`src/rtl/slide_pkg.sv`:
```
// Shared encodings for the sliding-puzzle engine: move directions, FSM states, solved-board layout.
package slide_pkg;

    localparam logic [1:0] DIR_UP    = 2'd0;
    localparam logic [1:0] DIR_DOWN  = 2'd1;
    localparam logic [1:0] DIR_LEFT  = 2'd2;
    localparam logic [1:0] DIR_RIGHT = 2'd3;

    localparam int ID_BLANK = 0;

    typedef enum logic [2:0] {
        IDLE,
        SHUFFLE,
        PLAY,
        UPD0,
        UPD1,
        WON
    } state_t;

    // Tile ID held by cell idx on a solved board of `cells` cells.
    function automatic int home_id(input int idx, input int cells);
        return (idx == cells - 1) ? ID_BLANK : idx + 1;
    endfunction

endpackage

```
`src/rtl/slide_solved_check.sv`:
```
// Registered solved flag: compares every cell against its home tile, one cycle behind the board.
module slide_solved_check
    import slide_pkg::*;
#(
    parameter int N = 4
) (
    input  logic                           clock,
    input  logic                           resetN,
    input  logic [N*N*$clog2(N*N)-1:0]     board,
    output logic                           solved
);

    localparam int NC     = N * N;
    localparam int CELL_W = $clog2(NC);

    logic match;

    always_comb begin
        match = 1'b1;
        for (int i = 0; i < NC; i++) begin
            if (board[i*CELL_W +: CELL_W] != CELL_W'(home_id(i, NC))) begin
                match = 1'b0;
            end
        end
    end

    always_ff @(posedge clock) begin
        if (!resetN) begin
            solved <= 1'b1;
        end else begin
            solved <= match;
        end
    end

endmodule

```
`src/rtl/slide_board_engine.sv`:
```
// N x N sliding-puzzle engine: shuffle, legal-move swap, saturating move count, update strobes.
// One swap per cycle; player moves only accepted in PLAY, anything else is dropped (no queueing).
module slide_board_engine
    import slide_pkg::*;
#(
    parameter int N             = 4,
    parameter int CELL_W        = $clog2(N*N),
    parameter int CNT_W         = 8,
    parameter int SHUFFLE_MOVES = 64
) (
    input  logic              clock,
    input  logic              resetN,
    input  logic              start,
    input  logic              move_valid,
    input  logic [1:0]        move_dir,
    input  logic [1:0]        rand_in,
    input  logic [CELL_W-1:0] rd_addr,
    output logic [CELL_W-1:0] rd_id,
    output logic              upd_valid,
    output logic [CELL_W-1:0] upd_addr,
    output logic [CELL_W-1:0] blank_pos,
    output logic [CNT_W-1:0]  move_count,
    output logic              busy,
    output logic              ready,
    output logic              solved
);

    localparam int NC     = N * N;
    localparam int RC_W   = $clog2(N);
    localparam int STEP_W = $clog2(SHUFFLE_MOVES + 1);

    state_t state, state_nxt;

    logic [NC-1:0][CELL_W-1:0] board;
    logic [RC_W-1:0]           blank_row, blank_col, tgt_row, tgt_col;
    logic [CELL_W-1:0]         tgt_pos, prev_blank;
    logic [STEP_W-1:0]         step_cnt;
    logic [1:0]                dir;
    logic                      legal, board_home, solved_q;
    logic                      do_move, new_game, cnt_inc, step_inc;

    assign rd_id = board[rd_addr];

    // Blank's destination for the active direction; legal only if it stays on the board.
    always_comb begin
        dir     = (state == SHUFFLE) ? rand_in : move_dir;
        tgt_row = blank_row;
        tgt_col = blank_col;
        tgt_pos = blank_pos;
        legal   = 1'b0;
        case (dir)
            DIR_UP: begin
                legal   = (blank_row != RC_W'(N - 1));
                tgt_row = blank_row + RC_W'(1);
                tgt_pos = blank_pos + CELL_W'(N);
            end
            DIR_DOWN: begin
                legal   = (blank_row != '0);
                tgt_row = blank_row - RC_W'(1);
                tgt_pos = blank_pos - CELL_W'(N);
            end
            DIR_LEFT: begin
                legal   = (blank_col != RC_W'(N - 1));
                tgt_col = blank_col + RC_W'(1);
                tgt_pos = blank_pos + CELL_W'(1);
            end
            default: begin
                legal   = (blank_col != '0);
                tgt_col = blank_col - RC_W'(1);
                tgt_pos = blank_pos - CELL_W'(1);
            end
        endcase
    end

    // Shuffle exit must see the board as it is now, not the one-cycle-late registered flag.
    always_comb begin
        board_home = 1'b1;
        for (int i = 0; i < NC; i++) begin
            if (board[i] != CELL_W'(home_id(i, NC))) begin
                board_home = 1'b0;
            end
        end
    end

    slide_solved_check #(.N(N)) u_solved (
        .clock  (clock),
        .resetN (resetN),
        .board  (board),
        .solved (solved_q)
    );

    always_comb begin
        state_nxt = state;
        do_move   = 1'b0;
        new_game  = 1'b0;
        cnt_inc   = 1'b0;
        step_inc  = 1'b0;
        busy      = 1'b0;
        ready     = 1'b0;
        solved    = 1'b0;
        upd_valid = 1'b0;
        upd_addr  = '0;
        case (state)
            IDLE: begin
                solved = 1'b1;
                if (start) begin
                    new_game  = 1'b1;
                    state_nxt = SHUFFLE;
                end
            end
            SHUFFLE: begin
                busy = 1'b1;
                if (step_cnt == STEP_W'(SHUFFLE_MOVES) && !board_home) begin
                    state_nxt = PLAY;
                end else begin
                    do_move  = legal;
                    step_inc = 1'b1;
                end
            end
            PLAY: begin
                ready = 1'b1;
                if (start) begin
                    new_game  = 1'b1;
                    state_nxt = SHUFFLE;
                end else if (move_valid && legal) begin
                    do_move   = 1'b1;
                    cnt_inc   = 1'b1;
                    state_nxt = UPD0;
                end
            end
            UPD0: begin
                busy      = 1'b1;
                upd_valid = 1'b1;
                upd_addr  = prev_blank;
                state_nxt = UPD1;
            end
            UPD1: begin
                busy      = 1'b1;
                upd_valid = 1'b1;
                upd_addr  = blank_pos;
                state_nxt = solved_q ? WON : PLAY;
            end
            WON: begin
                solved = 1'b1;
                if (start) begin
                    new_game  = 1'b1;
                    state_nxt = SHUFFLE;
                end
            end
            default: state_nxt = IDLE;
        endcase
    end

    always_ff @(posedge clock) begin
        if (!resetN) begin
            state <= IDLE;
            for (int i = 0; i < NC; i++) begin
                board[i] <= CELL_W'(home_id(i, NC));
            end
            blank_pos  <= CELL_W'(NC - 1);
            blank_row  <= RC_W'(N - 1);
            blank_col  <= RC_W'(N - 1);
            prev_blank <= '0;
            step_cnt   <= '0;
            move_count <= '0;
        end else begin
            state <= state_nxt;
            if (do_move) begin
                board[blank_pos] <= board[tgt_pos];
                board[tgt_pos]   <= CELL_W'(ID_BLANK);
                prev_blank       <= blank_pos;
                blank_pos        <= tgt_pos;
                blank_row        <= tgt_row;
                blank_col        <= tgt_col;
            end
            if (new_game) begin
                step_cnt   <= '0;
                move_count <= '0;
            end else begin
                if (step_inc && step_cnt != STEP_W'(SHUFFLE_MOVES)) begin
                    step_cnt <= step_cnt + STEP_W'(1);
                end
                if (cnt_inc && move_count != '1) begin
                    move_count <= move_count + CNT_W'(1);
                end
            end
        end
    end

endmodule
```
`config.mk`:
```
export PLATFORM = asap7
export DESIGN_NAME = slide_board_engine
export DESIGN_NICKNAME = d
export VERILOG_FILES = /design/src/rtl/slide_pkg.sv /design/src/rtl/slide_solved_check.sv /design/src/rtl/slide_board_engine.sv
export SDC_FILE = /design/constraint.sdc
export NUM_CORES = 1
export LEC_CHECK = 0
export ABC_AREA = 1
export ABC_CLOCK_PERIOD_IN_PS = 850
export BUFFER_PORTS_ARGS = -buffer_cell BUFx2_ASAP7_75t_R
export CAP_MARGIN = 20
export CELL_PAD_IN_SITES_DETAIL_PLACEMENT = 2
export CELL_PAD_IN_SITES_GLOBAL_PLACEMENT = 2
export CORE_MARGIN = 2
export CORE_UTILIZATION = 40
export CORNER = WC
export CTS_CLUSTER_DIAMETER = 15
export CTS_CLUSTER_SIZE = 12
export DETAILED_ROUTE_END_ITERATION = 8
export MAX_ROUTING_LAYER = M5
export PLACE_DENSITY_LB_ADDON = 0.1
export SETUP_SLACK_MARGIN = 40.0
export SLEW_MARGIN = 20
export SYNTH_ARGS = -nofsm -noshare
export SYNTH_HDL_FRONTEND = slang
export SYNTH_SLANG_ARGS = --single-unit
```
`constraint.sdc`:
```
# times in ps, capacitances in fF
create_clock -name clock -period 850 [get_ports clock]
set_input_delay 85 -clock clock [delete_from_list [all_inputs] [get_ports clock]]
set_output_delay 85 -clock clock [all_outputs]
set_load 3 [all_outputs]
```
**After elaboration in Yosys (flattened, before gate mapping)**

Index checks and enable logic that the tools add are counted.

- Output and inout bits: 24
- Bits in registers: 95
- Bits of input ports: 12

- Muxes and demuxes: 50
- Reduce and logical (&&, ||, !) cells: 22
- Equal/unequal tests: 30
- $lt $le $gt $ge: 5
- Bitwise operators: 4
- Add/subtract/negate cells: 10

Operators with widths:

| operator | count |
|---|---|
| bitwise AND 64 bit | 1 |
| bitwise mux 64 bit | 1 |
| inverter 64 bit | 1 |
| binary-select mux 4 bit (select 4 bit) | 2 |
| demux 4 bit (select 4 bit) | 2 |
| != test 4 bit (second input constant) | 8 |
| 2-to-1 mux 1 bit | 28 |
| 2-to-1 mux 4 bit | 4 |
| != test 4 x 3 -> 1 bit (second input constant) | 4 |
| < comparator 4 x 5 -> 1 bit (second input constant) | 3 |
| 2-to-1 mux 3 bit | 5 |
| one-hot mux 3 bit (5 select lines) | 1 |
| one-hot mux 4 bit (3 select lines) | 1 |
| adder 8 x 1 -> 8 bit (second input constant) | 1 |
| greater-or-equal comparator 4 x 1 -> 1 bit (second input constant) | 2 |
| != test 4 x 2 -> 1 bit (second input constant) | 2 |
| != test 8 bit (second input constant) | 1 |
| one-hot mux 2 bit (2 select lines) | 2 |
| one-hot mux 4 bit (2 select lines) | 1 |
| OR reduction 2 bit | 4 |
| adder 7 x 1 -> 7 bit (second input constant) | 1 |
| == test 7 bit (second input constant) | 1 |
| != test 7 bit (second input constant) | 1 |
| == test 3 x 2 -> 1 bit (second input constant) | 2 |
| 27 further kinds | 42 |

**Longest topological paths before layout**

Gate-level depths: netlist (run 1).

- Depth after elaboration: 22
- Mapped depth: 18
- Depth with buffers taken out: 15

**Hierarchy**

Synthesis (run 1) repeated with hierarchy kept, for this count alone.

- Cell total of the unflattened synthesis: 1168
- Area, all modules: 128.144 sq um

By module, submodules not included:

| module | area an instance (sq um) | instances | cells an instance |
|---|---|---|---|
| slide_board_engine | 121.306 | 1 | 1087 |
| slide_solved_check | 6.838 | 1 | 81 |

**Least setup slack after synthesis (run 1)**

Ideal clock, no wire load.

- Path type: reg-to-reg
- Start point: register state[2]
- End point: register board[24] (netlist bit)
- Setup slack: 77.3 ps
- Arrival: 742.8 ps
- Path buffers: 3
- Period minus slack after synthesis: 772.7 ps
- Stages on the path, launching flop included: 19
- Setup time: 30.0 ps
- Path through: DFFHQNx1 -> INVx3 -> NOR2x2 -> BUFx6f -> NAND2x2 -> OAI21x1 -> NOR2x2 -> FAx1 -> AO21x1 -> NAND2x2 -> BUFx4f -> AOI21x1 -> NOR2x1 -> NOR2x1 -> OAI21x1 -> BUFx6f -> NAND2x2 -> NOR2x1 -> OAI21x1

- Longest elaborated chain between the ends: 10

Ends and longest elaborated chain:

| what | RTL line | source |
|---|---|---|
| start: declaration | slide_board_engine.sv:32 | `state_t state, state_nxt;` |
| start signal: assignment | slide_board_engine.sv:167 | `state <= state_nxt;` |
| == test 3 x 1 -> 1 bit | slide_board_engine.sv:46, slide_board_engine.sv:103 |  |
| 2-to-1 mux 2 bit | slide_board_engine.sv:46 | `dir = (state == SHUFFLE) ? rand_in : move_dir;` |
| == test 2 bit (tied with other cells) | slide_board_engine.sv:51 | `case (dir)` |
| one-hot mux 4 bit (3 select lines) | slide_board_engine.sv:51 |  |
| < comparator 4 x 5 -> 1 bit (not written as such) or greater-or-equal comparator 4 x 1 -> 1 bit (tied branches) | slide_board_engine.sv:170 | `board[tgt_pos] <= CELL_W'(ID_BLANK);` |
| logical AND 1 bit (not written as such) | slide_board_engine.sv:170 |  |
| 2-to-1 mux 4 bit (not written as such) | slide_board_engine.sv:170 |  |
| demux 4 bit (select 4 bit) | slide_board_engine.sv:170 |  |
| inverter 64 bit (no source line) | -- |  |
| bitwise AND 64 bit (no source line) | -- |  |
| end signal: indexed assignment | slide_board_engine.sv:158 | `board[i] <= CELL_W'(home_id(i, NC));` |
| end signal: indexed assignment | slide_board_engine.sv:169 | `board[blank_pos] <= board[tgt_pos];` |
| end signal: indexed assignment | slide_board_engine.sv:170 |  |
| end: declaration | slide_board_engine.sv:34 | `logic [NC-1:0][CELL_W-1:0] board;` |

Parallel ways exist; a longest one is shown, timed or not. The select of a mux whose other input is x is not followed.
A chain may end at the register's enable or synchronous reset.

**Final worst setup path (run 1)**

- Start point: register state[2]
- End point: register board[10] (netlist bit)

Same word-level chain as after synthesis.

==> results of run 1 <==
==> through the flow <==
step / cells / hold WS, ps / power, µW / area [µm²]
after floorplan: 1110 / 75.59 / 707.6 / 124.1
after CTS: 1252 / 19.16 / 869.5 / 129.4
after detailed placement: 1231 / 79.33 / 795.5 / 126.1
after global placement: 1231 / 77.59 / 790.8 / 126.1
after global routing: 1273 / 17.91 / 959.1 / 132.0
final: 1273 / 24.97 / 925.7 / 132.0
==> power breakdown <==
part | leakage [µW] | switching [µW] | internal [µW] | total (µW)
Combinational | 1.28 | 440 | 244 | 685
Clock | 0.0311 | 45.4 | 23.6 | 69.1
Sequential | 0.273 | 24.5 | 147 | 172
Total | 1.58 | 510 | 415 | 926
==> timing repair <==
action                                  in CTS  in global routing
pin swaps                                    0                  7
endpoints found under the setup margin      64                 64
gates resized for setup                      1                 12
gates cloned                                 0                  0
setup buffers                                5                 19
==> state kept, by name (all words and copies together) (netlist names) <==
register         count
u_solved.solved      1
state                3
blank_row            2
blank_pos            4
prev_blank           4
step_cnt             7
move_count           8
blank_col            2
board               64
==> critical path, stage by stage (launching register included) <==
cell and delay (ps):
DFFHQNx1 120, INVx3 26, NOR2x2 34, NAND3x1 39
NAND2x2 33, NOR2x2 25, FAx1 88, BUFx3 45
NAND2x1 26, NAND2x2 26, BUFx6f 41, AOI21x1 25
NOR2x1 25, NOR2x1 25, OAI21x1 28, BUFx3 61
NAND3x1 42, NAND2x1 23, AOI21x1 18
==> worst max path at each step <==
| stage | from | to | slack, ps | depth (start not counted) |
|---|---|---|---|---|
| floorplan | state[2]$_SDFFE_PN0P_ | board[24]$_SDFFE_PN1P_ | 77 | 18 |
| global placement | state[2]$_SDFFE_PN0P_ | board[7]$_SDFFE_PN0P_ | 32 | 15 |
| detailed placement | state[2]$_SDFFE_PN0P_ | board[61]$_SDFFE_PN0P_ | 23 | 15 |
| CTS | state[0]$_SDFFE_PN0P_ | board[56]$_SDFFE_PN1P_ | 43 | 17 |
| global route | state[2]$_SDFFE_PN0P_ | board[10]$_SDFFE_PN0P_ | 36 | 18 |
| finish | state[2]$_SDFFE_PN0P_ | board[10]$_SDFFE_PN0P_ | 66 | 18 |
==> cells by family after synthesis <==
kind of cell               synth area share (%)
xor gates and xnor gates                 0.7755
and+or+nand+nor                           31.76
AOI/OAI and AO/OA                         34.48
buffers and inverters                     10.49
adders and majority gates                0.1645
DFF                                       22.32
==> Yosys cell counts, drive strengths merged <==
library cell / count
NOR2: 166
OAI21: 139
INV: 135
NAND2: 125
DFFHQN: 95
OA21: 92
AOI21: 84
AO21: 72
BUF: 72
NAND3: 40
AND2: 21
AND4: 17
AND3: 16
OR3: 15
AO32: 8
XOR2: 5
OR2: 2
AND5: 1
AO221: 1
FA: 1
NOR3: 1
OR4: 1
XNOR2: 1
==> cell type report <==
| type | instances | area, µm² | share of cell area (%) |
|---|---|---|---|
| tap | 128 | 3.732 | 2.828 |
| clock buffer | 10 | 1.123 | 0.8505 |
| timing repair buffer | 91 | 8.354 | 6.329 |
| clock inverter | 6 | 1.545 | 1.171 |
| inverter | 135 | 6.109 | 4.628 |
| sequential | 95 | 27.70 | 20.99 |
| multi-input combinational | 808 | 83.43 | 63.21 |
==> routing by layer <==
layer	global-route usage, %	share of wire, %
M2	22.32	42
M3	19.62	50
M4	2.148	6.7
M5	1.864	1.4
M6	-	0
M7	-	0
==> cells in the final DEF, fill, tap and decap left out, types with 2 or more instances in the layout <==
master and instances:
BUFx3 9, BUFx10 2, DFFHQNx1 95, OAI21x1 139, AND4x1 17, CKINVDCx5p33 2
INVx2 2, OA21x2 92, OR3x1 15, AO32x1 8, NAND2x1 114, NAND3x1 40
NAND2x2 11, NOR2x1 164, BUFx2 57, XOR2x2 5, OR2x2 2, AO21x1 72
INVx5 3, BUFx5 4, INVx3 4, NOR2x2 2, CKINVDCx6p67 2, AOI21x1 84
BUFx6f 14, AND3x1 16, BUFx4 9, AND2x2 21, BUFx4f 6, INVx1 128
==> run summary, run 1 <==
status - complete, no violations
Hold Crit Start - move_valid
R2R cell count - 18
Vias - 9613
Synth cell types - 35
max-cap violation count - 0
Avg Cell Area, Syn - 0.1118 µm²
Yosys warnings - 1
Power Density - 7013 mW/mm²
Die Area - 467.1 µm²
drt drc - 0
latest clock arrival within the worst-skew pair - 109 ps
port buffer count - 35
Final Setup Violations - 0
Setup WS pre-CTS - 23.26 ps
Crit Path Max Fanout - 8
Crit Reg-Reg Startpoint - state[2]$_SDFFE_PN0P_
vias per cell - 7.551
# nets final - 1153
leading area contributor after synthesis - DFFHQNx1
top cells by area, synth - DFFHQNx1 (22%), OAI21x1 (13%), NOR2x1 (12%)
Total Wirelength - 3642 µm
Post-Synthesis Cells - 1110
routed length on M2 - 1542 µm
Worst-Margin Slew - 219.6 ps
FP Rows - 64
total track usage - 12.40%
Max Freq - 1276 MHz
post-synth top area share - 22.32%
Root Buffer - BUFx4
critical path type - reg -> reg
Initial Util - 40.92%
RR Endpoint - board[10]$_SDFFE_PN0P_
I/O pins - 36
peak supply drop - 2149 µV
Die Wd - 21.61 µm
Final period util - 92.19%
post-synthesis cell area - 124.1 µm²
CTS Hold Buffers Added - 0
syn_nets - 1123
Final HPWL DP - 2722 µm
worst hold stages - 3
share of layout cells above drive strength 1 - 21.75%
M4 wire length - 243 µm
drt pass-1 iters - 4
Max Slew Vio Count - 0
post-route ant nets - 0
H-tree depth - 3
final core utilization - 43.52%
min Tclk post-route - 783.7 ps
synthesis-to-finish area growth - 6.369%
drt wl/cell - 2.861 µm
sequential area share after synthesis - 22.32%
post-route setup TNS - 0 ps
leakage - 1.582 µW
Overflow after GRT - 0
Final Hold Viols - 0
Hold WC Path Type - in -> reg
Setup Skew - 11.75 ps
CTS tree - built
largest net degree at the start of global routing - 34
vias in the first global route - 9062
M3 wire length - 1803 µm
first-pass GRT wire length - 5409 µm
Worst Path Required - 932 ps
Final Wtd Congestion - 0.6367
core area - 303.3 µm²
Die H - 21.61 µm
RSZ-0062 raised after global routing - true
Worst slew margin - 31.37%
buffer depth of the longest clock path - 2
FF-to-FF setup slack - 66 ps
diode count - 0
Fill cells - 2050
CTS sink count - 95
crit end category - flop
Worst-path clk slew - 51 ps
hold endpoint - state[1]$_SDFFE_PN0P_
initial DRC count - 128
Startpoint Class - flop
Worst Path Arrival - 866 ps
Num CTS Buffers - 9
synthesized flop and latch total - 95
final setup margin - 66.34 ps
(Power assumes the default switching activity.)
==> run 2: changes to the inputs <==
--- a/config.mk
+++ b/config.mk
@@ -19,6 +19,7 @@
 export DETAILED_ROUTE_END_ITERATION = 8
 export MAX_ROUTING_LAYER = M5
 export PLACE_DENSITY_LB_ADDON = 0.1
+export RECOVER_POWER = 50
 export SETUP_SLACK_MARGIN = 40.0
 export SLEW_MARGIN = 20
 export SYNTH_ARGS = -nofsm -noshare
==> run 2 against run 1 <==
Effect of this change: clock skew barely moved; wire length about the same; worst setup slack worse by 14 ps; flip-flop and latch count unchanged; maximum frequency shrank 1.7%; critical endpoint unchanged; largest power group unchanged.
==> run summary, run 2 (synthesis results as in run 1) <==
# nets final - 1153 (unchanged)
total track usage - 12.40% (unchanged)
I/O pins - 36 (unchanged)
H-tree depth - 3 (unchanged)
Vias - 9586 (-0.28%)
Setup Skew - 11.74 ps (-0.005000 ps)
Die Wd - 21.61 µm (unchanged)
CP max stage cell - DFFHQNx1
Worst Path Arrival - 880 ps (+14 ps)
Area after DPL - 126.1 µm² (unchanged)
Crit Path Max Fanout - 8 (unchanged)
Final period util - 93.82% (+1.6 points)
drt drc - 0 (unchanged)
Die H - 21.61 µm (unchanged)
CTS sink count - 95 (unchanged)
CTS tree - built
port buffer count - 35 (unchanged)
Power Density - 7003 mW/mm² (-0.15%)
vias per cell - 7.530 (-0.28%)
Initial Util - 40.92% (unchanged)
Final Setup Violations - 0 (unchanged)
leakage - 1.577 µW (-0.30%)
CP Cell Sequence - INVx3 > NOR2x2 > NAND2x1 > OAI21x1 > NOR2x2 > FAx1 > BUFx3 > NAND2x1 > NAND2x2 > BUFx6f > AOI21x1 > NOR2x1 > NOR2x1 > OAI21x1 > BUFx3 > NAND3x1 > NAND2x1 > AOI21x1
Root Buffer - BUFx4
Worst-path clk slew - 50 ps (about the same)
Worst Path Required - 932 ps (about the same)
synthesis-to-finish area growth - 6.192%
min Tclk post-route - 797.5 ps (+13.81 ps)
core area - 303.3 µm² (unchanged)
peak supply drop - 2144 µV (-0.24%)
crit end category - flop
buffer depth of the longest clock path - 2 (unchanged)
CTS Hold Buffers Added - 0 (unchanged)
Total Wirelength - 3640 µm (about the same)
vias in the first global route - 9062 (unchanged)
most frequent CP cell - NAND2x1
post-route setup TNS - 0 ps (unchanged)
share of layout cells above drive strength 1 - 21.40% (-0.35 points)
Startpoint Class - flop
FP Rows - 64 (unchanged)
worst hold slack - 24.95 ps (-0.01590 ps)
most frequent cells in the layout - NOR2x1 (164), OAI21x1 (139), INVx1 (130)
drt pass-1 iters - 4 (unchanged)
Final Hold Viols - 0 (unchanged)
Biggest register - board
diode count - 0 (unchanged)
Hold WC Path Type - in -> reg
Max Freq - 1254 MHz (-1.7%)
critical path type - reg -> reg
Worst slew margin - 31.98% (+0.61 points)
Largest register FFs - 64 (unchanged)
Worst-Margin Slew - 217.7 ps (-1.936 ps)
latest clock arrival within the worst-skew pair - 109 ps (about the same)
Final Wtd Congestion - 0.6367 (unchanged)
Max Slew Vio Count - 0 (unchanged)
Num CTS Buffers - 9 (unchanged)
Overflow after GRT - 0 (unchanged)
commonest non-fill, non-tap cell in the layout - NOR2x1
FF-to-FF setup slack - 53 ps (-14 ps)
biggest regs - board x64, move_count x8, step_cnt x7
initial DRC count - 140 (+9.4%)
max-cap violation count - 0 (unchanged)
Final HPWL DP - 2722 µm (unchanged)
status - complete, no violations
post-route ant nets - 0 (unchanged)
Die Area - 467.1 µm² (unchanged)
drt wl/cell - 2.859 µm (about the same)
Power Total - 922.8 µW (-0.32%)
first-pass GRT wire length - 5409 µm (unchanged)
largest net degree at the start of global routing - 34 (unchanged)
Critical Path Max Stage Delay - 120 ps (about the same)
Finished Cell Area - 131.8 µm² (-0.17%)
RSZ-0062 raised after global routing - true
-- run 2: where the power goes --
group	switching (µW)	leakage (µW)	internal [µW]	total, µW
clock	45.2	0.0311	23.6	68.8
sequential	24.2	0.273	147	171
combinational	438	1.27	243	683
total	507	1.58	414	923
-- run 2: metal layers --
layer / track usage [%] / vias up / routed length [µm]
M1: - / 3710 / -
M2: 22.32 / 5495 / 1533
M3: 19.62 / 348 / 1805
M4: 2.148 / 33 / 247
M5: 1.864 / 0 / 53
M6: - / 0 / 0
M7: - / - / 0
-- run 2: layout make-up --
cell class                 instances  area, µm²
clock buffer                      10      1.123
clock inverter                     6      1.545
fill                            2055      171.5
inverter                         135      6.080
multi-input combinational        808      83.31
sequential                        95      27.70
tap                              128      3.732
timing repair buffer              91      8.281
-- run 2: per-stage QoR --
stage               std cells  setup WS [ps]  utilization (%)
finish                   1273          52.54            43.45
global route             1273          22.47            43.45
CTS                      1252          42.94            42.65
detailed placement       1231          23.26            41.59
global placement         1231          32.32            41.59
floorplan                1110          77.26                -
-- run 2: critical path, delay by kind of cell (launching register included) --
kind,cells,cell delay (ps)
flip-flops,1,120
AO/OA/AOI/OAI,4,114
adder cells (fa/ha/maj),1,88
AND/OR/NAND/NOR,9,268
buffers and inverters,4,173
-- run 2: path summary, 6_finish.rpt --
check / startpoint / end / cells after the start
max: state[2]$_SDFFE_PN0P_ / board[10]$_SDFFE_PN0P_ / 18
min: move_valid / state[1]$_SDFFE_PN0P_ / 3
max reg2reg: state[2]$_SDFFE_PN0P_ / board[10]$_SDFFE_PN0P_ / 18
min reg2reg: move_count[4]$_SDFFE_PP0P_ / move_count[4]$_SDFFE_PP0P_ / 1
-- run 2: timing repair --
item / 4_1_cts / 5_1_grt
endpoints found under the hold margin: 0 / 0
setup buffers: 5 / 19
resized for setup: 1 / 12
pin swaps: 0 / 7
endpoints found under the setup margin: 64 / 64
